Note: the PDK is modified. The flow below ran on ASAP7 with modified .lib files, in which the cells' delays, pin capacitances and power were randomly rescaled. The results are therefore not those of the original ASAP7. The other PDK files (.lef, .gds, wire RC) are unchanged.

File: src/rtl/mc_controller.sv
// -----------------------------------------------------------------------------
// mc_controller
//
// Multicycle control FSM for a MIPS-like datapath. It decodes the latched
// instruction register and the ALU zero flag into every datapath select and
// enable, plus the memory read/write strobes. It also adds a memory wait-state
// handshake, flags illegal instructions and counts retired instructions.
//
// Supported instructions: R-type (add/sub/and/or/slt), lw, sw, beq, addi, j.
//
// Ports
//   clk          in   1      rising-edge clock
//   rst          in   1      synchronous active-low reset
//   inst_i       in   WIDTH  instruction register (opcode [31:26], funct [5:0])
//   zero_i       in   1      ALU result is zero
//   mem_ready_i  in   1      memory completes the current access this cycle
//   alusrca_o    out  1      ALU A select: 0 = PC, 1 = A register
//   alusrcb_o    out  3      ALU B select: B / 4 / inst / inst<<2 / sign-ext imm
//   alucont_o    out  3      ALU operation
//   pcsource_o   out  2      PC source: ALU / ALU-out / jump target / zero
//   pcen_o       out  1      PC write enable
//   irwrite_o    out  1      instruction register write enable
//   iord_o       out  1      memory address: 0 = PC, 1 = ALU-out
//   regwrite_o   out  1      register file write enable
//   regdst_o     out  1      write address: 0 = rt, 1 = rd
//   memtoreg_o   out  1      write data: 0 = ALU-out, 1 = memory
//   memread_o    out  1      memory read strobe
//   memwrite_o   out  1      memory write strobe
//   illegal_o    out  1      one-cycle pulse on unsupported opcode/funct
//   retired_o    out  WIDTH  completed-instruction counter (wraps)
//
// The state-only part of the control word is registered: it is decoded from
// the next state and loaded on the same edge as the state register, so it is
// exactly the Moore decode of the current state. Only the terms that must
// react within the cycle (reset gating, mem_ready_i in FETCH, zero_i for beq,
// illegal detection on the freshly loaded instruction) are combinational.
// -----------------------------------------------------------------------------
module mc_controller #(
  parameter int WIDTH = 32
) (
  input  logic             clk,
  input  logic             rst,
  input  logic [WIDTH-1:0] inst_i,
  input  logic             zero_i,
  input  logic             mem_ready_i,
  output logic             alusrca_o,
  output logic [2:0]       alusrcb_o,
  output logic [2:0]       alucont_o,
  output logic [1:0]       pcsource_o,
  output logic             pcen_o,
  output logic             irwrite_o,
  output logic             iord_o,
  output logic             regwrite_o,
  output logic             regdst_o,
  output logic             memtoreg_o,
  output logic             memread_o,
  output logic             memwrite_o,
  output logic             illegal_o,
  output logic [WIDTH-1:0] retired_o
);

  // ---------------------------------------------------------------------------
  // Encodings
  // ---------------------------------------------------------------------------
  localparam logic [5:0] OP_RTYPE = 6'b000000;
  localparam logic [5:0] OP_LW    = 6'b100011;
  localparam logic [5:0] OP_SW    = 6'b101011;
  localparam logic [5:0] OP_BEQ   = 6'b000100;
  localparam logic [5:0] OP_ADDI  = 6'b001000;
  localparam logic [5:0] OP_J     = 6'b000010;

  localparam logic [5:0] FN_ADD   = 6'b100000;
  localparam logic [5:0] FN_SUB   = 6'b100010;
  localparam logic [5:0] FN_AND   = 6'b100100;
  localparam logic [5:0] FN_OR    = 6'b100101;
  localparam logic [5:0] FN_SLT   = 6'b101010;

  localparam logic [2:0] ALU_ADD  = 3'b010;
  localparam logic [2:0] ALU_SUB  = 3'b110;
  localparam logic [2:0] ALU_AND  = 3'b000;
  localparam logic [2:0] ALU_OR   = 3'b001;
  localparam logic [2:0] ALU_SLT  = 3'b111;

  typedef enum logic [3:0] {
    S_FETCH  = 4'd0,
    S_DECODE = 4'd1,
    S_MEMADR = 4'd2,
    S_MEMRD  = 4'd3,
    S_MEMWB  = 4'd4,
    S_MEMWR  = 4'd5,
    S_RTEX   = 4'd6,
    S_RTWB   = 4'd7,
    S_BEQEX  = 4'd8,
    S_ADDIEX = 4'd9,
    S_ADDIWB = 4'd10,
    S_JEX    = 4'd11
  } state_t;

  // Moore control word; pcwrite/pcwritecond are internal and combine into pcen_o.
  typedef struct packed {
    logic       alusrca;
    logic [2:0] alusrcb;
    logic [2:0] alucont;
    logic [1:0] pcsource;
    logic       pcwrite;
    logic       pcwritecond;
    logic       irwrite;
    logic       iord;
    logic       regwrite;
    logic       regdst;
    logic       memtoreg;
    logic       memread;
    logic       memwrite;
  } ctrl_t;

  localparam ctrl_t CTRL_IDLE = 17'h00000;

  // ---------------------------------------------------------------------------
  // Decode helpers
  // ---------------------------------------------------------------------------
  function automatic logic opcode_legal(input logic [5:0] op);
    logic ok;
    case (op)
      OP_RTYPE, OP_LW, OP_SW, OP_BEQ, OP_ADDI, OP_J: ok = 1'b1;
      default:                                       ok = 1'b0;
    endcase
    return ok;
  endfunction

  function automatic logic funct_legal(input logic [5:0] fn);
    logic ok;
    case (fn)
      FN_ADD, FN_SUB, FN_AND, FN_OR, FN_SLT: ok = 1'b1;
      default:                               ok = 1'b0;
    endcase
    return ok;
  endfunction

  // Unknown funct leaves the ALU on 000; the instruction is dropped anyway.
  function automatic logic [2:0] funct_alu(input logic [5:0] fn);
    logic [2:0] alu;
    case (fn)
      FN_ADD:  alu = ALU_ADD;
      FN_SUB:  alu = ALU_SUB;
      FN_AND:  alu = ALU_AND;
      FN_OR:   alu = ALU_OR;
      FN_SLT:  alu = ALU_SLT;
      default: alu = 3'b000;
    endcase
    return alu;
  endfunction

  function automatic ctrl_t decode_ctrl(input state_t s, input logic [5:0] fn);
    ctrl_t c;
    c = CTRL_IDLE;
    case (s)
      S_FETCH: begin
        c.memread = 1'b1;
        c.alusrcb = 3'b001;
        c.alucont = ALU_ADD;
        c.irwrite = 1'b1;
        c.pcwrite = 1'b1;
      end
      S_DECODE: begin
        c.alusrcb = 3'b011;
        c.alucont = ALU_ADD;
      end
      S_MEMADR, S_ADDIEX: begin
        c.alusrca = 1'b1;
        c.alusrcb = 3'b100;
        c.alucont = ALU_ADD;
      end
      S_MEMRD: begin
        c.memread = 1'b1;
        c.iord    = 1'b1;
      end
      S_MEMWB: begin
        c.regwrite = 1'b1;
        c.memtoreg = 1'b1;
      end
      S_MEMWR: begin
        c.memwrite = 1'b1;
        c.iord     = 1'b1;
      end
      S_RTEX: begin
        c.alusrca = 1'b1;
        c.alucont = funct_alu(fn);
      end
      S_RTWB: begin
        c.regwrite = 1'b1;
        c.regdst   = 1'b1;
      end
      S_BEQEX: begin
        c.alusrca     = 1'b1;
        c.alucont     = ALU_SUB;
        c.pcsource    = 2'b01;
        c.pcwritecond = 1'b1;
      end
      S_ADDIWB: begin
        c.regwrite = 1'b1;
      end
      S_JEX: begin
        c.pcsource = 2'b10;
        c.pcwrite  = 1'b1;
      end
      default: c = CTRL_IDLE;
    endcase
    return c;
  endfunction

  // ---------------------------------------------------------------------------
  // State
  // ---------------------------------------------------------------------------
  state_t           state_r;
  state_t           state_next_s;
  ctrl_t            ctrl_r;
  logic [WIDTH-1:0] retired_r;
  logic             retire_s;
  logic [5:0]       opcode_s;
  logic [5:0]       funct_s;
  logic             in_fetch_s;
  logic             unused_inst_s;

  assign opcode_s      = inst_i[31:26];
  assign funct_s       = inst_i[5:0];
  assign unused_inst_s = ^inst_i;

  // Next-state selection and retire detection (retire = leaving a final state).
  always_comb begin
    state_next_s = state_r;
    retire_s     = 1'b0;
    case (state_r)
      S_FETCH: begin
        if (mem_ready_i) begin
          state_next_s = S_DECODE;
        end else begin
          state_next_s = S_FETCH;
        end
      end
      S_DECODE: begin
        case (opcode_s)
          OP_LW, OP_SW: state_next_s = S_MEMADR;
          OP_RTYPE:     state_next_s = S_RTEX;
          OP_BEQ:       state_next_s = S_BEQEX;
          OP_ADDI:      state_next_s = S_ADDIEX;
          OP_J:         state_next_s = S_JEX;
          default:      state_next_s = S_FETCH;
        endcase
      end
      S_MEMADR: begin
        if (opcode_s == OP_SW) begin
          state_next_s = S_MEMWR;
        end else begin
          state_next_s = S_MEMRD;
        end
      end
      S_MEMRD: begin
        if (mem_ready_i) begin
          state_next_s = S_MEMWB;
        end else begin
          state_next_s = S_MEMRD;
        end
      end
      S_MEMWR: begin
        if (mem_ready_i) begin
          state_next_s = S_FETCH;
          retire_s     = 1'b1;
        end else begin
          state_next_s = S_MEMWR;
        end
      end
      S_RTEX: begin
        if (funct_legal(funct_s)) begin
          state_next_s = S_RTWB;
        end else begin
          state_next_s = S_FETCH;
        end
      end
      S_ADDIEX: state_next_s = S_ADDIWB;
      S_MEMWB, S_RTWB, S_BEQEX, S_ADDIWB, S_JEX: begin
        state_next_s = S_FETCH;
        retire_s     = 1'b1;
      end
      default: state_next_s = S_FETCH;
    endcase
  end

  // State register, registered Moore control word and retired counter.
  // The control word for RTEX is loaded while still in DECODE; the IR
  // already holds the instruction there, so funct is valid.
  always_ff @(posedge clk) begin
    if (!rst) begin
      state_r   <= S_FETCH;
      ctrl_r    <= decode_ctrl(S_FETCH, funct_s);
      retired_r <= {WIDTH{1'b0}};
    end else begin
      state_r <= state_next_s;
      ctrl_r  <= decode_ctrl(state_next_s, funct_s);
      if (retire_s) begin
        retired_r <= retired_r + {{(WIDTH-1){1'b0}}, 1'b1};
      end else begin
        retired_r <= retired_r;
      end
    end
  end

  // ---------------------------------------------------------------------------
  // Outputs
  // ---------------------------------------------------------------------------
  assign in_fetch_s = (state_r == S_FETCH);

  assign alusrca_o  = ctrl_r.alusrca;
  assign alusrcb_o  = ctrl_r.alusrcb;
  assign alucont_o  = ctrl_r.alucont;
  assign pcsource_o = ctrl_r.pcsource;
  assign iord_o     = ctrl_r.iord;
  assign regdst_o   = ctrl_r.regdst;
  assign memtoreg_o = ctrl_r.memtoreg;
  assign retired_o  = retired_r;

  // Enables and strobes are forced low while reset is held so that an
  // interrupted instruction leaves no architectural side effect. The FETCH
  // PC/IR writes only happen on the cycle memory delivers the instruction.
  assign pcen_o     = rst & ((ctrl_r.pcwrite & (~in_fetch_s | mem_ready_i)) |
                             (ctrl_r.pcwritecond & zero_i));
  assign irwrite_o  = rst & ctrl_r.irwrite & mem_ready_i;
  assign regwrite_o = rst & ctrl_r.regwrite;
  assign memread_o  = rst & ctrl_r.memread;
  assign memwrite_o = rst & ctrl_r.memwrite;
  assign illegal_o  = rst & (((state_r == S_DECODE) & ~opcode_legal(opcode_s)) |
                             ((state_r == S_RTEX)   & ~funct_legal(funct_s)));

endmodule

File: config.mk
export PLATFORM = asap7
export DESIGN_NAME = mc_controller
export DESIGN_NICKNAME = d
export VERILOG_FILES = /design/src/rtl/mc_controller.sv
export SDC_FILE = /design/constraint.sdc
export NUM_CORES = 1
export LEC_CHECK = 0
export BUFFER_PORTS_ARGS = -buffer_cell BUFx2_ASAP7_75t_R
export CORE_AREA = 1 1 10.6 10.8
export CORNER = WC
export CTS_CLUSTER_SIZE = 16
export DETAILED_ROUTE_END_ITERATION = 10
export DIE_AREA = 0 0 11.6 11.8
export GPL_ROUTABILITY_DRIVEN = 0
export PLACE_DENSITY = 0.77
export SYNTH_ARGS = -nofsm -noshare
export SYNTH_HDL_FRONTEND = slang
export SYNTH_SLANG_ARGS = --single-unit
export WC_NLDM_LIB_FILES = /design/modified/asap7sc7p5t_AO_RVT_SS_nldm_211120.lib /design/modified/asap7sc7p5t_INVBUF_RVT_SS_nldm_220122.lib /design/modified/asap7sc7p5t_OA_RVT_SS_nldm_211120.lib /design/modified/asap7sc7p5t_SIMPLE_RVT_SS_nldm_211120.lib /design/modified/asap7sc7p5t_SEQ_RVT_SS_nldm_220123.lib
File: constraint.sdc
# times in ps, capacitances in fF
create_clock -name clk -period 660 [get_ports clk]
set_clock_uncertainty 10 [all_clocks]
set_input_delay 99 -clock clk [delete_from_list [all_inputs] [get_ports clk]]
set_output_delay 99 -clock clk [all_outputs]
set_load 1 [all_outputs]
File: asap7_excerpts/config.mk
# Some lines of asap7/config.mk
# A value set with ?= is a default, which the design's own settings replace.
export DONT_USE_CELLS          = *x1p*_ASAP7* *xp*_ASAP7*
export DONT_USE_CELLS          += SDF* ICG*
export IO_PLACER_H             ?= M4
export IO_PLACER_V             ?= M5
export MIN_ROUTING_LAYER       ?= M2
export MIN_CLK_ROUTING_LAYER   ?= M4
export MAX_ROUTING_LAYER       ?= M7
File: asap7_excerpts/tech.lef
# Some lines of asap7/lef/asap7_tech_1x_201209.lef
LAYER M2
  TYPE ROUTING ;
  DIRECTION HORIZONTAL ;
  WIDTH 0.018 ;
  PITCH 0.045 0.036 ;
END M2
LAYER M3
  TYPE ROUTING ;
  DIRECTION VERTICAL ;
  PITCH 0.036 ;
  WIDTH 0.018 ;
END M3
LAYER M4
  TYPE ROUTING ;
  DIRECTION HORIZONTAL ;
  PITCH 0.048 ;
  WIDTH 0.024 ;
END M4
LAYER M5
  TYPE ROUTING ;
  DIRECTION VERTICAL ;
  PITCH 0.048 ;
  WIDTH 0.024 ;
END M5
LAYER M6
  TYPE ROUTING ;
  DIRECTION HORIZONTAL ;
  PITCH 0.064 ;
  WIDTH 0.032 ;
END M6
LAYER M7
  TYPE ROUTING ;
  DIRECTION VERTICAL ;
  PITCH 0.064 ;
  WIDTH 0.032 ;
  TYPE ROUTING ;
  DIRECTION VERTICAL ;
END M7
# Some lines of asap7/lef/asap7sc7p5t_28_R_1x_220121a.lef
SITE asap7sc7p5t
  CLASS CORE ;
  SIZE 0.054 BY 0.270 ;
END asap7sc7p5t
File: asap7_excerpts/setRC.tcl
# Some lines of asap7/setRC.tcl
# Resistance in kohm and capacitance in fF, per um of wire. Final timing uses extracted values instead.
set_layer_rc -layer M2 -resistance 4.62311E-02 -capacitance 1.84542E-01
set_layer_rc -layer M3 -resistance 3.63251E-02 -capacitance 1.53955E-01
set_layer_rc -layer M4 -resistance 2.03083E-02 -capacitance 1.89434E-01
set_layer_rc -layer M5 -resistance 1.93005E-02 -capacitance 1.71593E-01
set_layer_rc -layer M6 -resistance 1.18619E-02 -capacitance 1.76146E-01
set_layer_rc -layer M7 -resistance 1.25311E-02 -capacitance 1.47030E-01
set_wire_rc -signal -resistance 3.23151E-02 -capacitance 1.73323E-01
set_wire_rc -clock -resistance 5.13971E-02 -capacitance 1.44549E-01
File: asap7_excerpts/modified/cells.lib
/* Modified .lib (not the original ASAP7 values) */
/* An excerpt, not the whole library; the values are the modified ones that the flow read. Cells:
   for some kinds of gate, the type with the most total area after synthesis of the first run. Some
   cells of the worst setup path after layout of the first run are included. Some of that path's
   arcs have their delay table, with only the index points near the path's slews and loads. Where
   several tables fit an arc's edges, the slowest sets its delay; tables that set no delay on this
   path are left out. Further tables are examples, with their first few index points only. Units and
   nominal conditions, the same in each file, are given once. Other cells, attributes and tables are
   omitted. */
/* /design/modified/asap7sc7p5t_AO_RVT_SS_nldm_211120.lib (modified) */
library (asap7sc7p5t_AO_RVT_SS_nldm_211120) {
  delay_model : table_lookup;
  capacitive_load_unit (1,ff);
  leakage_power_unit : "1pW";
  time_unit : "1ps";
  voltage_unit : "1V";
  nom_voltage : 0.63;
  lu_table_template (delay_template_7x7_x1) {
    variable_1 : input_net_transition;
    variable_2 : total_output_net_capacitance;
  }
  cell (AO21x1_ASAP7_75t_R) {
    area : 0.08748;
    leakage_power () {
      value : 2616.73;
    }
    pin (Y) {
      direction : output;
      function : "(A1 * A2) + (B)";
      timing () {
        related_pin : "A1";
        timing_sense : positive_unate;
        timing_type : combinational;
        cell_rise (delay_template_7x7_x1) {
          index_1 ("5, 10");
          index_2 ("0.72, 1.44, 2.88");
          values ( \
            "29.1912, 35.4029, 46.8472", \
            "30.685, 36.9004, 48.343" \
          );
        }
      }
    }
    pin (A1) {
      direction : input;
      capacitance : 0.776904;
    }
    pin (A2) {
      direction : input;
      capacitance : 0.797661;
    }
    pin (B) {
      direction : input;
      capacitance : 0.799003;
    }
  }
}
/* /design/modified/asap7sc7p5t_INVBUF_RVT_SS_nldm_220122.lib (modified) */
library (asap7sc7p5t_INVBUF_RVT_SS_nldm_211120) {
  lu_table_template (delay_template_7x7_x1) {
    variable_1 : input_net_transition;
    variable_2 : total_output_net_capacitance;
  }
  power_lut_template (power_template_7x7_x1) {
    variable_1 : input_transition_time;
    variable_2 : total_output_net_capacitance;
  }
  cell (BUFx2_ASAP7_75t_R) {
    area : 0.0729;
    leakage_power () {
      value : 3130.59;
    }
    pin (Y) {
      direction : output;
      function : "A";
    }
    pin (A) {
      direction : input;
      capacitance : 0.7091;
    }
  }
  cell (BUFx3_ASAP7_75t_R) {
    area : 0.08748;
    pin (Y) {
      direction : output;
      function : "A";
      timing () {
        related_pin : "A";
        timing_sense : positive_unate;
        timing_type : combinational;
        cell_rise (delay_template_7x7_x1) {
          index_1 ("20, 40, 80, 160");
          index_2 ("1.44, 2.88, 5.76");
          values ( \
            "38.0003, 43.2279, 52.6007", \
            "47.388, 52.6758, 62.0064", \
            "60.9706, 66.4765, 76.0536", \
            "79.8407, 85.8992, 95.7876" \
          );
        }
      }
    }
    pin (A) {
      direction : input;
      capacitance : 0.82279;
    }
  }
  cell (INVx1_ASAP7_75t_R) {
    area : 0.04374;
    leakage_power () {
      value : 1166.81;
    }
    pin (Y) {
      direction : output;
      function : "!A";
      timing () {
        related_pin : "A";
        timing_sense : negative_unate;
        timing_type : combinational;
        cell_rise (delay_template_7x7_x1) {
          index_1 ("5, 10, 20");
          index_2 ("0.72, 1.44");
          values ( \
            "11.3271, 16.6706", \
            "13.3443, 18.7246", \
            "17.3394, 22.8328" \
          );
        }
      }
      internal_power () {
        related_pin : "A";
        rise_power (power_template_7x7_x1) {
          index_1 ("5, 10, 20");
          index_2 ("0.72, 1.44, 2.88");
          values ( \
            "0.0805379, 0.0817811, 0.082665", \
            "0.0782356, 0.0800077, 0.0810496", \
            "0.0755976, 0.0768228, 0.0781284" \
          );
        }
      }
    }
    pin (A) {
      direction : input;
      capacitance : 0.654006;
    }
  }
}
/* /design/modified/asap7sc7p5t_OA_RVT_SS_nldm_211120.lib (modified) */
library (asap7sc7p5t_OA_RVT_SS_nldm_211120) {
  lu_table_template (delay_template_7x7_x1) {
    variable_1 : input_net_transition;
    variable_2 : total_output_net_capacitance;
  }
  cell (OAI21x1_ASAP7_75t_R) {
    area : 0.11664;
    leakage_power () {
      value : 3837.51;
    }
    pin (Y) {
      direction : output;
      function : "(!A1 * !A2) + (!B)";
    }
    pin (A1) {
      direction : input;
      capacitance : 1.20304;
    }
    pin (A2) {
      direction : input;
      capacitance : 1.02301;
    }
    pin (B) {
      direction : input;
      capacitance : 1.36605;
    }
  }
  cell (OAI22x1_ASAP7_75t_R) {
    area : 0.1458;
    pin (Y) {
      direction : output;
      function : "(!A1 * !A2) + (!B1 * !B2)";
      timing () {
        related_pin : "B1";
        timing_sense : negative_unate;
        timing_type : combinational;
        when : "(A1 * A2 * !B2)";
        cell_rise (delay_template_7x7_x1) {
          index_1 ("20, 40");
          index_2 ("0.72, 1.44");
          values ( \
            "26.9871, 32.8185", \
            "32.5821, 39.0615" \
          );
        }
      }
    }
    pin (A1) {
      direction : input;
      capacitance : 1.15406;
    }
    pin (A2) {
      direction : input;
      capacitance : 1.316;
    }
    pin (B1) {
      direction : input;
      capacitance : 1.0532;
    }
    pin (B2) {
      direction : input;
      capacitance : 1.21501;
    }
  }
}
/* /design/modified/asap7sc7p5t_SIMPLE_RVT_SS_nldm_211120.lib (modified) */
library (asap7sc7p5t_SIMPLE_RVT_SS_nldm_211120) {
  lu_table_template (delay_template_7x7_x1) {
    variable_1 : input_net_transition;
    variable_2 : total_output_net_capacitance;
  }
  power_lut_template (power_template_7x7_x1) {
    variable_1 : input_transition_time;
    variable_2 : total_output_net_capacitance;
  }
  cell (AND2x2_ASAP7_75t_R) {
    area : 0.08748;
    leakage_power () {
      value : 5329.97;
    }
    pin (Y) {
      direction : output;
      function : "(A * B)";
      timing () {
        related_pin : "B";
        timing_sense : positive_unate;
        timing_type : combinational;
        cell_rise (delay_template_7x7_x1) {
          index_1 ("40, 80, 160");
          index_2 ("1.44, 2.88");
          values ( \
            "63.0387, 72.1246", \
            "77.8734, 87.2275", \
            "98.2683, 108" \
          );
        }
      }
    }
    pin (A) {
      direction : input;
      capacitance : 0.519095;
    }
    pin (B) {
      direction : input;
      capacitance : 0.56885;
    }
  }
  cell (NAND2x1_ASAP7_75t_R) {
    area : 0.08748;
    leakage_power () {
      value : 1254.48;
    }
    pin (Y) {
      direction : output;
      function : "(!A) + (!B)";
    }
    pin (A) {
      direction : input;
      capacitance : 1.31336;
    }
    pin (B) {
      direction : input;
      capacitance : 1.31271;
    }
  }
  cell (NAND2x2_ASAP7_75t_R) {
    area : 0.1458;
    pin (Y) {
      direction : output;
      function : "(!A) + (!B)";
      timing () {
        related_pin : "A";
        timing_sense : negative_unate;
        timing_type : combinational;
        cell_fall (delay_template_7x7_x1) {
          index_1 ("10, 20, 40");
          index_2 ("2.88, 5.76");
          values ( \
            "15.0112, 21.3184", \
            "17.7751, 24.1095", \
            "22.0484, 29.2522" \
          );
        }
      }
    }
    pin (A) {
      direction : input;
      capacitance : 2.54353;
    }
    pin (B) {
      direction : input;
      capacitance : 2.71355;
    }
  }
  cell (NOR2x1_ASAP7_75t_R) {
    area : 0.08748;
    leakage_power () {
      value : 3029.67;
    }
    pin (Y) {
      direction : output;
      function : "(!A * !B)";
      timing () {
        related_pin : "A";
        timing_sense : negative_unate;
        timing_type : combinational;
        cell_rise (delay_template_7x7_x1) {
          index_1 ("5, 10");
          index_2 ("0.72, 1.44, 2.88");
          values ( \
            "23.9849, 31.9831, 47.8048", \
            "26.7921, 34.8496, 50.7364" \
          );
        }
      }
    }
    pin (A) {
      direction : input;
      capacitance : 1.16585;
    }
    pin (B) {
      direction : input;
      capacitance : 1.18501;
    }
  }
  cell (OR3x1_ASAP7_75t_R) {
    area : 0.08748;
    leakage_power () {
      value : 1598.31;
    }
    pin (Y) {
      direction : output;
      function : "(A) + (B) + (C)";
      timing () {
        related_pin : "A";
        timing_sense : positive_unate;
        timing_type : combinational;
        cell_fall (delay_template_7x7_x1) {
          index_1 ("20, 40, 80");
          index_2 ("0.72, 1.44, 2.88");
          values ( \
            "39.7686, 44.8516, 53.1502", \
            "44.8688, 49.9202, 58.2238", \
            "53.5323, 59.0096, 67.5011" \
          );
        }
      }
      internal_power () {
        related_pin : "C";
        rise_power (power_template_7x7_x1) {
          index_1 ("5, 10, 20");
          index_2 ("0.72, 1.44, 2.88");
          values ( \
            "0.0685108, 0.0709681, 0.0729063", \
            "0.0671414, 0.0695995, 0.0716682", \
            "0.0637831, 0.0658521, 0.0680331" \
          );
        }
      }
    }
    pin (A) {
      direction : input;
      capacitance : 0.757867;
    }
    pin (B) {
      direction : input;
      capacitance : 0.705046;
    }
    pin (C) {
      direction : input;
      capacitance : 0.705765;
    }
  }
  cell (XNOR2x2_ASAP7_75t_R) {
    area : 0.16038;
    leakage_power () {
      value : 7379.91;
    }
    pin (Y) {
      direction : output;
      function : "(A * B) + (!A * !B)";
      timing () {
        related_pin : "A";
        timing_sense : positive_unate;
        timing_type : combinational;
        when : "B";
        cell_rise (delay_template_7x7_x1) {
          index_1 ("5, 10");
          index_2 ("1.44, 2.88, 5.76");
          values ( \
            "32.2259, 38.1732, 48.4491", \
            "33.5633, 39.5127, 49.7896" \
          );
        }
      }
    }
    pin (A) {
      direction : input;
      capacitance : 1.35329;
    }
    pin (B) {
      direction : input;
      capacitance : 1.28819;
    }
  }
}
/* /design/modified/asap7sc7p5t_SEQ_RVT_SS_nldm_220123.lib (modified) */
library (asap7sc7p5t_SEQ_RVT_SS_nldm_220123) {
  lu_table_template (delay_template_7x7) {
    variable_1 : input_net_transition;
    variable_2 : total_output_net_capacitance;
  }
  power_lut_template (passive_power_template_7x1) {
    variable_1 : input_transition_time;
  }
  cell (DFFHQNx1_ASAP7_75t_R) {
    area : 0.2916;
    leakage_power () {
      value : 7303.92;
    }
    pin (QN) {
      direction : output;
      function : "IQN";
      timing () {
        related_pin : "CLK";
        timing_sense : non_unate;
        timing_type : rising_edge;
        cell_rise (delay_template_7x7) {
          index_1 ("80, 160, 320");
          index_2 ("1.44, 2.88");
          values ( \
            "137.846, 155.244", \
            "158.283, 175.681", \
            "186.827, 204.252" \
          );
        }
      }
    }
    pin (CLK) {
      direction : input;
      capacitance : 0.625293;
      internal_power () {
        when : "(!D * !QN)";
        fall_power (passive_power_template_7x1) {
          index_1 ("5, 10");
          values ( \
            "0.306885, 0.305455" \
          );
        }
      }
    }
    pin (D) {
      direction : input;
      capacitance : 0.734616;
    }
    ff (IQN,IQNN) {
      clocked_on : "CLK";
      next_state : "!D";
    }
  }
}
The following results are with the modified .lib, not the original.
======== The excerpt's cells in the synthesized netlist of the first run ========
instances and area
  cell                           number  total area (um^2)
  DFFHQNx1                       54      15.746
  INVx1                          63      2.756
  OR3x1                          29      2.537
  AND2x2                         26      2.274
  XNOR2x2                        10      1.604
  OAI21x1                        13      1.516
  NAND2x1                        14      1.225
  NOR2x1                         14      1.225
  BUFx2                          16      1.166
  AO21x1                         13      1.137
  OAI22x1                        2       0.292
  BUFx3                          3       0.262
  types not in the excerpt (24)  106     11.868
  all cells                      363     43.609

======== Worst setup path after layout of the first run, arc by arc ========
Extracted parasitics: loads include the wires, and delays are computed at the effective capacitance, not at the whole load.
launch
  kind .................................... flip-flop to output port
  clock arrival at the launching flip-flop .. 150.2 ps
arcs
  cell      pins       edge in and out  wire delay to the input (ps)  input transition (ps)  output load (fF)  arc delay (ps)  output arrival (ps)
  DFFHQNx1  CLK -> QN  rise -> rise     0.0                           134.6                  2.47              164.2           314.4
  BUFx3     A -> Y     rise -> rise     0.2                           74.8                   3.52              66.7            381.2
  NAND2x2   A -> Y     rise -> fall     0.3                           35.2                   2.96              21.1            402.7
  OR3x1     A -> Y     fall -> fall     0.2                           24.1                   2.10              49.5            452.4
  BUFx3     A -> Y     fall -> fall     0.3                           30.8                   1.95              49.0            501.7
  OAI22x1   B1 -> Y    fall -> rise     0.1                           20.3                   0.78              27.5            529.4
  AND2x2    B -> Y     rise -> rise     0.1                           46.8                   0.94              62.4            591.8
  BUFx3     A -> Y     rise -> rise     0.1                           32.5                   1.29              43.3            635.2
at the end point
  arrival time ............................ 635.4 ps
  data required time ...................... 551.0 ps
  path slack .............................. -84.4 ps

The following results are with the modified .lib, not the original.
==> results of run 1 <==
[through the flow]
step	hold slack [ps]	setup TNS [ps]	power (uW)	cells	cell area, um2
global placement	121	-24.5	69.2	515	51.6
CTS	7.38	-1181	122	536	54.4
finish	14.4	-1578	122	540	54.7
floorplan	101	-12.4	64.9	363	43.6
global route	5.88	-2298	126	540	54.7
detailed placement	124	-70.7	69.3	515	51.6
[cell usage in the layout, fill, tap and decap left out, types with 13 or more instances in the layout]
| master | synthesis | routed |
|---|---|---|
| AND2x2 | 26 | 26 |
| AND3x1 | 24 | 24 |
| AO21x1 | 13 | 13 |
| BUFx2 | 16 | 101 |
| BUFx3 | 3 | 19 |
| DFFHQNx1 | 54 | 54 |
| INVx1 | 63 | 60 |
| NAND2x1 | 14 | 13 |
| NOR2x1 | 14 | 13 |
| OAI21x1 | 13 | 13 |
| OR3x1 | 29 | 28 |
| OR4x1 | 16 | 15 |
[timing repair]
action / CTS / global route
setup buffers: 11 / 3
hold buffers: 3 / 1
pin swaps: 8 / 4
cloned: 0 / 0
endpoints found under the setup margin: 32 / 46
hold endpoints to repair: 4 / 1
resized for setup: 17 / 5
[cell families (layout without fill, tap and decap cells)]
group,Yosys count,count (layout),share of synthesized area
XOR/XNOR,11,11,0.0405
AND/OR/NAND/NOR,163,163,0.360
flip-flops,54,54,0.361
buffers and inverters,85,190,0.106
AO/OA/AOI/OAI,50,50,0.132
[critical path, delay by kind of cell, from the launching register on]
family	cells	cell delay [ps]
flops	1	164
buf+inv	3	159
simple gates	3	133
compound gates	1	28
[worst max path at each step]
stage                                  to             startpoint  slack, ps  cells after the start
2_1_floorplan  retired_o[21]$_SDFFE_PN0P_  state_r[0]$_SDFF_PN0_        -10                      8
5_1_grt                         illegal_o  state_r[0]$_SDFF_PN0_       -112                      7
6_report                        illegal_o  state_r[0]$_SDFF_PN0_        -84                      7
3_5_place_dp   retired_o[21]$_SDFFE_PN0P_  state_r[3]$_SDFF_PN0_        -20                      7
3_3_place_gp   retired_o[21]$_SDFFE_PN0P_  state_r[3]$_SDFF_PN0_        -13                      7
4_1_cts                         illegal_o  state_r[0]$_SDFF_PN0_        -89                      7
[layer usage]
metal	wire length, um	GRT usage	share of wire	vias to the layer above
M4	68	0.0233	0.082	36
M6	0	0	0	0
M7	0	0	0	-
M3	402	0.153	0.48	170
M5	39	0.0297	0.047	0
M1	-	-	-	1431
M2	318	0.160	0.38	1792
[layout make-up]
| cell class | instances | share of cell area |
|---|---|---|
| multi-input cells | 224 | 0.430 |
| clock buffers | 7 | 0.0226 |
| inverters | 63 | 0.0514 |
| flip-flops and latches | 54 | 0.288 |
| well taps | 72 | 0.0383 |
| repair buffers | 120 | 0.170 |
[registers in the layout, indices dropped and copies added, names as in the netlist, 2 cells and up]
signal	count
retired_o	32
state_r	4
alucont_o	3
alusrcb_o	3
pcsource_o	2
ctrl_r	6
[power by group through the flow]
stage | registers, uW | logic, uW | clock network (uW)
floorplan | 55.1 | 9.86 | 0
global placement | 55.1 | 14.1 | 0
detailed placement | 55.1 | 14.2 | 0
CTS | 53.7 | 15.3 | 53.2
global route | 53.9 | 16.4 | 55.3
finish | 53.7 | 15.7 | 52.4
==> out/results.ini, run 1 <==
[status]
status=complete, but fails checks
violations=negative setup slack

[clock_network]
cts.sinks=54
cts_root_buf=BUFx2
cts.clk_slew.worst_paths_ps=135
cts_max_level=2
insertion_delay_ps=153
numCtsBuffers=5
cts_buffer_depth=2
cts_tree=built

[critical_path]
critPathKind=reg2out
cp_slowest_stage_delay_ps=164
worst_path_most_repeated_cell=BUFx3
start_kind=flop
crit_path_max_fanout=3
r2r-end=alucont_o[1]$_SDFF_PN1_
reg2reg_setup_slack_ps=-74
rr_startpoint=state_r[0]$_SDFF_PN0_
crit_path_top_delay_cell=DFFHQNx1
reg2reg_depth=9
crit_chain=BUFx3 > NAND2x2 > OR3x1 > BUFx3 > OAI22x1 > AND2x2 > BUFx3
cp_data_arrival_time_ps=635
worstSetupEndpointType=output pin
cp_data_required_time_ps=551

[pwr]
vdd_drop_max_v=0.000941
sw_frac_of_total=0.337
power_frac_comb=0.129
switchingPower_uw=41.0
p_int_uw=79.3
powerDensity_nw_per_um2=2220
leakagePower_uw=1.50
clkPwrFrac=0.430
pwr-share-seq=0.441

[yosys]
synthDominantCellAreaShare=0.361
ys_seq_area_frac=0.361
yosys_warnings=1
synth_seq_cells=54
synthesis.area_um2=43.6
synthFlopType=DFFHQNx1
synthArstFlopShare=0
yosysMostFrequentCell=INVx1
syn-num-nets=399
yosysUniqueCellTypes=36
synth_commonest_cells=INVx1, DFFHQNx1, OR3x1
synthCells=363
avgSynthCellArea_um2=0.120
synth.area.top_cells=DFFHQNx1, INVx1, OR3x1
synth_area_leader_cell=DFFHQNx1

[min_path]
min_to=alusrcb_o[1]$_SDFF_PN0_
min_path_cells=3
min_from=mem_ready_i
min_path_type=in2reg

[final_layout]
final_layout_size_suffix_gt1_frac=0.429
utilization=0.589
layout.nets=504
multi_input_area_um2=23.5
synthToLayoutAreaGrowth_pct=25.5
diodes=0
nFillCells=515
ff_latch_area_um2=15.7

[sta]
finalCritPeriodShare=1.13
setup-violations-final=41
slew_viol_final=0
hold_violations=0
period_needed_ps=744
slew-limit-headroom=0.369
rsz0062_at_grt=yes
fin_ws_ps=-84.4
tightest_slew_ps=202
fmax_ghz=1.34

[detailed_routing]
antenna_left=0
vias_per_cell=6.35
finalWirelength_um=829
vias=3429
wl_per_cell_um=1.54
drt_pass1_iterations=2
drt_iter0_markers=66
drc=0

[die]
fp-row-count=36
fp.coreArea_um2=92.9
dieArea_um2=137
io_pins=86
die_h_um=11.8
die_w_um=11.6
initial_core_util=0.469

[grt]
grt_pass1_vias=3268
gr-usage-all-layers=0.0750
grt_max_degree=53
gr-total-overflow=0
grt_pass1_wl_um=1380

[placed_design]
post-place-ws_ps=-19.5
hpwl_um=631
io_buffers=65

[job]
cap_violations=0

Note: power is estimated with default switching activity, not from simulation.
==> inputs of run 2 (changes only) <==
Settings changed: CORE_AREA 1 1 10.6 10.8 to 3 3 12.6 12.8, DIE_AREA 0 0 11.6 11.8 to 0 0 15.6 15.8, PLACE_DENSITY 0.77 to 0.86, TNS_END_PERCENT from default to 10.
The following results are with the modified .lib, not the original.
==> run 2 against run 1 <==
The flow still finishes with violations (negative setup slack). Count of clock-buffer cells in the layout decreased by 1. Cell count decreased by 0.74%. Fmax decreased by 0.18%. Combinational power about the same. Clock power decreased by 15%. Core utilization increased by 1.5 points.
==> out/results.ini, run 2 (synthesis gave the netlist of run 1 again) <==
[die]
fp-row-count=35
die_h_um=15.8
initial_core_util=0.483
die_w_um=15.6
io_pins=86
dieArea_um2=246
fp.coreArea_um2=90.3

[detailed_routing]
drt_iter0_markers=80
drc=0
wl_m3_um=504
vias_per_cell=6.35
wl_per_cell_um=1.84
drt_pass1_iterations=4
wl_m2_um=328
finalWirelength_um=987
dr_wl_m4_um=122
antenna_left=0
vias=3402

[sta]
slew_viol_final=0
rsz0062_at_grt=yes
setup-violations-final=41
fin_ws_ps=-85.7
finalCritPeriodShare=1.13
period_needed_ps=746
hold_violations=0
slew-limit-headroom=0.348
fmax_ghz=1.34
fin_tns_setup_ps=-1430
tightest_slew_ps=208

[placed_design]
hpwl_um=787
dp_cells=514
post-place-ws_ps=-25.7
io_buffers=65

[status]
status=complete, but fails checks
violations=negative setup slack

[critical_path]
cp_data_required_time_ps=551
crit_chain=BUFx3 > NAND2x2 > OR3x1 > BUFx3 > OAI22x1 > AND2x2 > BUFx3
worstSetupEndpointType=output pin
start_kind=flop
reg2reg_depth=10
worst_path_most_repeated_cell=BUFx3
critPathBufInv=3
critPathKind=reg2out
cp_slowest_stage_delay_ps=169
cp_data_arrival_time_ps=637
crit_path_top_delay_cell=DFFHQNx1
cp.depth=7
crit_path_max_fanout=3
crit_family=flip-flops

[clock_network]
cts_root_buf=BUFx2
cts_max_level=2
cts_tree=built
cts.clk_slew.worst_paths_ps=134
insertion_delay_ps=149
numCtsBuffers=5
cts_buffer_depth=2
cts.sinks=54

[grt]
gr-total-overflow=0
grt_pass1_wl_um=1570
gr-usage-all-layers=0.0484
grt_max_degree=53
grt_pass1_vias=3272

[final_layout]
layout_common_cells=BUFx2, INVx1, DFFHQNx1
diodes=0
nFillCells=464
layout.nets=501
final_layout_size_suffix_gt1_frac=0.436
largest_reg_flops=32
final_common_cell=BUFx2
synthToLayoutAreaGrowth_pct=25.2
layout.cells.non_filler=536

[pwr]
total_power_uw=114
leakagePower_uw=1.51
powerDensity_nw_per_um2=2080
vdd_drop_max_v=0.000988

[min_path]
min_path_cells=3
min_path_type=in2reg

[job]
cap_violations=0

==> run 2: tightest hold or removal path: cells and delay by family <==
family	cells	cell delay, ps
AOI/OAI and AO/OA	1	46
buffers and inverters	1	37
and+or+nand+nor	1	50
==> run 2: area by class of cell <==
cell class | count | area (um2) | share of cell area
Clock buffer | 6 | 0.802 | 0.0147
Multi-Input combinational cell | 224 | 23.7 | 0.435
Sequential cell | 54 | 15.8 | 0.289
Inverter | 63 | 2.83 | 0.0518
Clock inverter | 2 | 0.131 | 0.00240
Tap cell | 70 | 2.04 | 0.0374
Timing Repair Buffer | 117 | 9.30 | 0.170
==> run 2: layer usage <==
metal / track usage / up-vias / part of all wire
M7: 0 / - / 0
M6: 0 / 0 / 0
M5: 0.0101 / 0 / 0.032
M4: 0.0263 / 42 / 0.12
M3: 0.105 / 176 / 0.51
M2: 0.0927 / 1758 / 0.33
M1: - / 1426 / -
==> run 2: what timing repair did <==
item                                   4_1_cts  5_1_grt
hold buffers                                 2        0
gates resized for setup                     32        2
cloned                                       1        0
setup endpoints to repair                   40       45
pin swaps                                   12        5
endpoints found under the hold margin        2        0
setup buffers                                9        2
==> run 2: final timing paths <==
path	end	slack, ps	startpoint
worst max-delay path	illegal_o	-86	state_r[3]$_SDFF_PN0_
worst min-delay path	alucont_o[2]$_SDFF_PN0_	13	inst_i[1]
worst max register to register	retired_o[15]$_SDFFE_PN0P_	-76	state_r[2]$_SDFF_PN0_
worst min register to register	retired_o[30]$_SDFFE_PN0P_	122	retired_o[30]$_SDFFE_PN0P_
==> run 2: through the flow <==
| stage | utilization | hold slack (ps) | instance area [um2] |
|---|---|---|---|
| 2_1_floorplan | - | 101 | 43.6 |
| 3_3_place_gp | 0.571 | 119 | 51.6 |
| 3_5_place_dp | 0.571 | 126 | 51.6 |
| 4_1_cts | 0.602 | 12.0 | 54.4 |
| 5_1_grt | 0.605 | 1.06 | 54.6 |
| 6_report | 0.605 | 13.2 | 54.6 |
==> run 2: power breakdown <==
group / switching, uW / total [uW] / internal [uW]
Combinational: 9.32 / 15.5 / 5.05
Clock: 30.8 / 44.5 / 13.7
Sequential: 0.384 / 53.7 / 53.0
Total: 40.5 / 114 / 71.7
==> inputs of run 3 (changes only) <==
Settings changed: BUFFER_PORTS_ARGS -buffer_cell BUFx2_ASAP7_75t_R to -buffer_cell BUFx4_ASAP7_75t_R, SKIP_LAST_GASP from default to 1.
The following results are with the modified .lib, not the original.
==> run 3 against run 2 <==
Worst hold slack got worse by 1.3 ps. Via count grew 1.7%. Combinational power increased by 5%. The flow still finishes with violations (negative setup slack). Critical path depth stayed put. Fmax shrank 0.45%. Sequential power about the same. Sequential share of layout area shrank 0.56 points. Non-clock buffer count shrank 2.
==> out/results.ini, run 3 (synthesis gave the netlist of run 1 again) <==
[clock_network]
cts.clk_slew.worst_paths_ps=144
cts_max_level=2
cts.sinks=54
insertion_delay_ps=152
cts_tree=built
numCtsBuffers=5
cts_buffer_depth=2
cts_root_buf=BUFx2

[sta]
setup-violations-final=46
slew_viol_final=0
fmax_ghz=1.34
fin_ws_ps=-89.0
hold_violations=0
finalCritPeriodShare=1.13
rsz0062_at_grt=yes
hold_ws_ps=11.9
slew-limit-headroom=0.405
tightest_slew_ps=190
period_needed_ps=749

[detailed_routing]
drt_iter0_markers=74
wl_per_cell_um=1.81
drc=0
drt_pass1_iterations=4
antenna_left=0
vias=3459
vias_per_cell=6.48
finalWirelength_um=967

[status]
status=complete, but fails checks
violations=negative setup slack

[final_layout]
final_common_cell=BUFx4
multi_input_area_um2=23.4
layout.nets=499
nFillCells=454
layout.cells.non_filler=534
layout_common_cells=BUFx4, INVx1, DFFHQNx1
final_layout_size_suffix_gt1_frac=0.420
synthToLayoutAreaGrowth_pct=27.6
ff_latch_area_um2=15.7
diodes=0
utilization=0.616
largest_reg_flops=32

[pwr]
total_power_uw=111
leakagePower_uw=1.63
vdd_drop_max_v=0.000850
powerDensity_nw_per_um2=1990

[grt]
grt_pass1_vias=3257
gr-total-overflow=0
grt_pass1_wl_um=1550
gr-usage-all-layers=0.0470
grt_max_degree=53

[critical_path]
rr_startpoint=state_r[0]$_SDFF_PN0_
worstSetupEndpointType=output pin
cp_data_arrival_time_ps=640
reg2reg_depth=7
critPathKind=reg2out
critPathBufInv=3
crit_path_top_delay_cell=DFFHQNx1
cp_slowest_stage_delay_ps=161
crit_path_max_fanout=3
crit_chain=BUFx3 > NAND2x2 > OR3x1 > BUFx3 > OAI22x1 > AND2x2 > BUFx6f
start_kind=flop
cp_data_required_time_ps=551
r2r-end=ctrl_r[6]$_SDFF_PN1_
reg2reg_setup_slack_ps=-75
crit_path_end=illegal_o
worst_path_most_repeated_cell=BUFx3
setup.worst_path.start=state_r[3]$_SDFF_PN0_
crit_family=flip-flops
cp.depth=7

[die]
fp.coreArea_um2=90.3
initial_core_util=0.483
dieArea_um2=246
die_h_um=15.8
fp-row-count=35
die_w_um=15.6
io_pins=86

[placed_design]
dp_cells=515
io_buffers=65
post-place-ws_ps=-16.5
hpwl_um=779

[min_path]
min_path_type=in2reg

[job]
cap_violations=0

## run 3: cell types whose count changed in the layout (fill, tap and decap cells not counted), sizes merged
| cell | previous run | this run |
|---|---|---|
| CKINVDC | 0 | 1 |
| BUF | 123 | 120 |
## run 3: worst min-delay path by stage
stage | startpoint | to | slack (ps) | cells after the start
final | rst | ctrl_r[6]$_SDFF_PN1_ | 12 | 3
after global routing | rst | ctrl_r[6]$_SDFF_PN1_ | 4 | 3
after CTS | rst | ctrl_r[6]$_SDFF_PN1_ | 6 | 3
after detailed placement | retired_o[30]$_SDFFE_PN0P_ | retired_o[30]$_SDFFE_PN0P_ | 122 | 1
after global placement | retired_o[30]$_SDFFE_PN0P_ | retired_o[30]$_SDFFE_PN0P_ | 120 | 1
after floorplan | mem_ready_i | alusrcb_o[1]$_SDFF_PN0_ | 101 | 1
## run 3: tightest hold or removal path, cell delays in order
cell,delay [ps]
BUFx4,43
INVx2,48
OR2x2,45
## run 3: layer usage
metal	wire length [um]	GRT usage	vias up
M1	-	-	1422
M2	324	0.0904	1784
M3	483	0.101	210
M4	127	0.0270	43
M5	32	0.00925	0
M6	0	0	0
M7	0	0	-
## run 3: final cells by class
type | count | share of cell area
clock buffer | 5 | 0.00655
tap | 70 | 0.0367
sequential | 54 | 0.283
multi-input combinational | 224 | 0.420
inverter | 63 | 0.0503
clock inverter | 3 | 0.00917
timing repair buffer | 115 | 0.194
## run 3: timing repair
item                                    in CTS  in global routing
cloned                                       0                  0
endpoints found under the hold margin        1                  0
resized for setup                           11                  0
setup buffers                                8                  2
endpoints found under the setup margin      38                 48
pin swaps                                    5                  1
hold buffers                                 1                  0
## run 3: through the flow
step | instance area (um2) | TNS [ps]
2_1_floorplan | 43.6 | -12.4
3_3_place_gp | 53.7 | -13.2
3_5_place_dp | 53.7 | -73.4
4_1_cts | 55.5 | -2199
5_1_grt | 55.6 | -3063
6_report | 55.6 | -2253
## run 3: report_power, final
group	leakage (uW)	switching [uW]	total (uW)	internal, uW
clock	0.0158	33.4	40.5	7.18
combinational	1.29	9.34	16.3	5.69
sequential	0.324	0.356	53.9	53.2
total	1.63	43.1	111	66.0
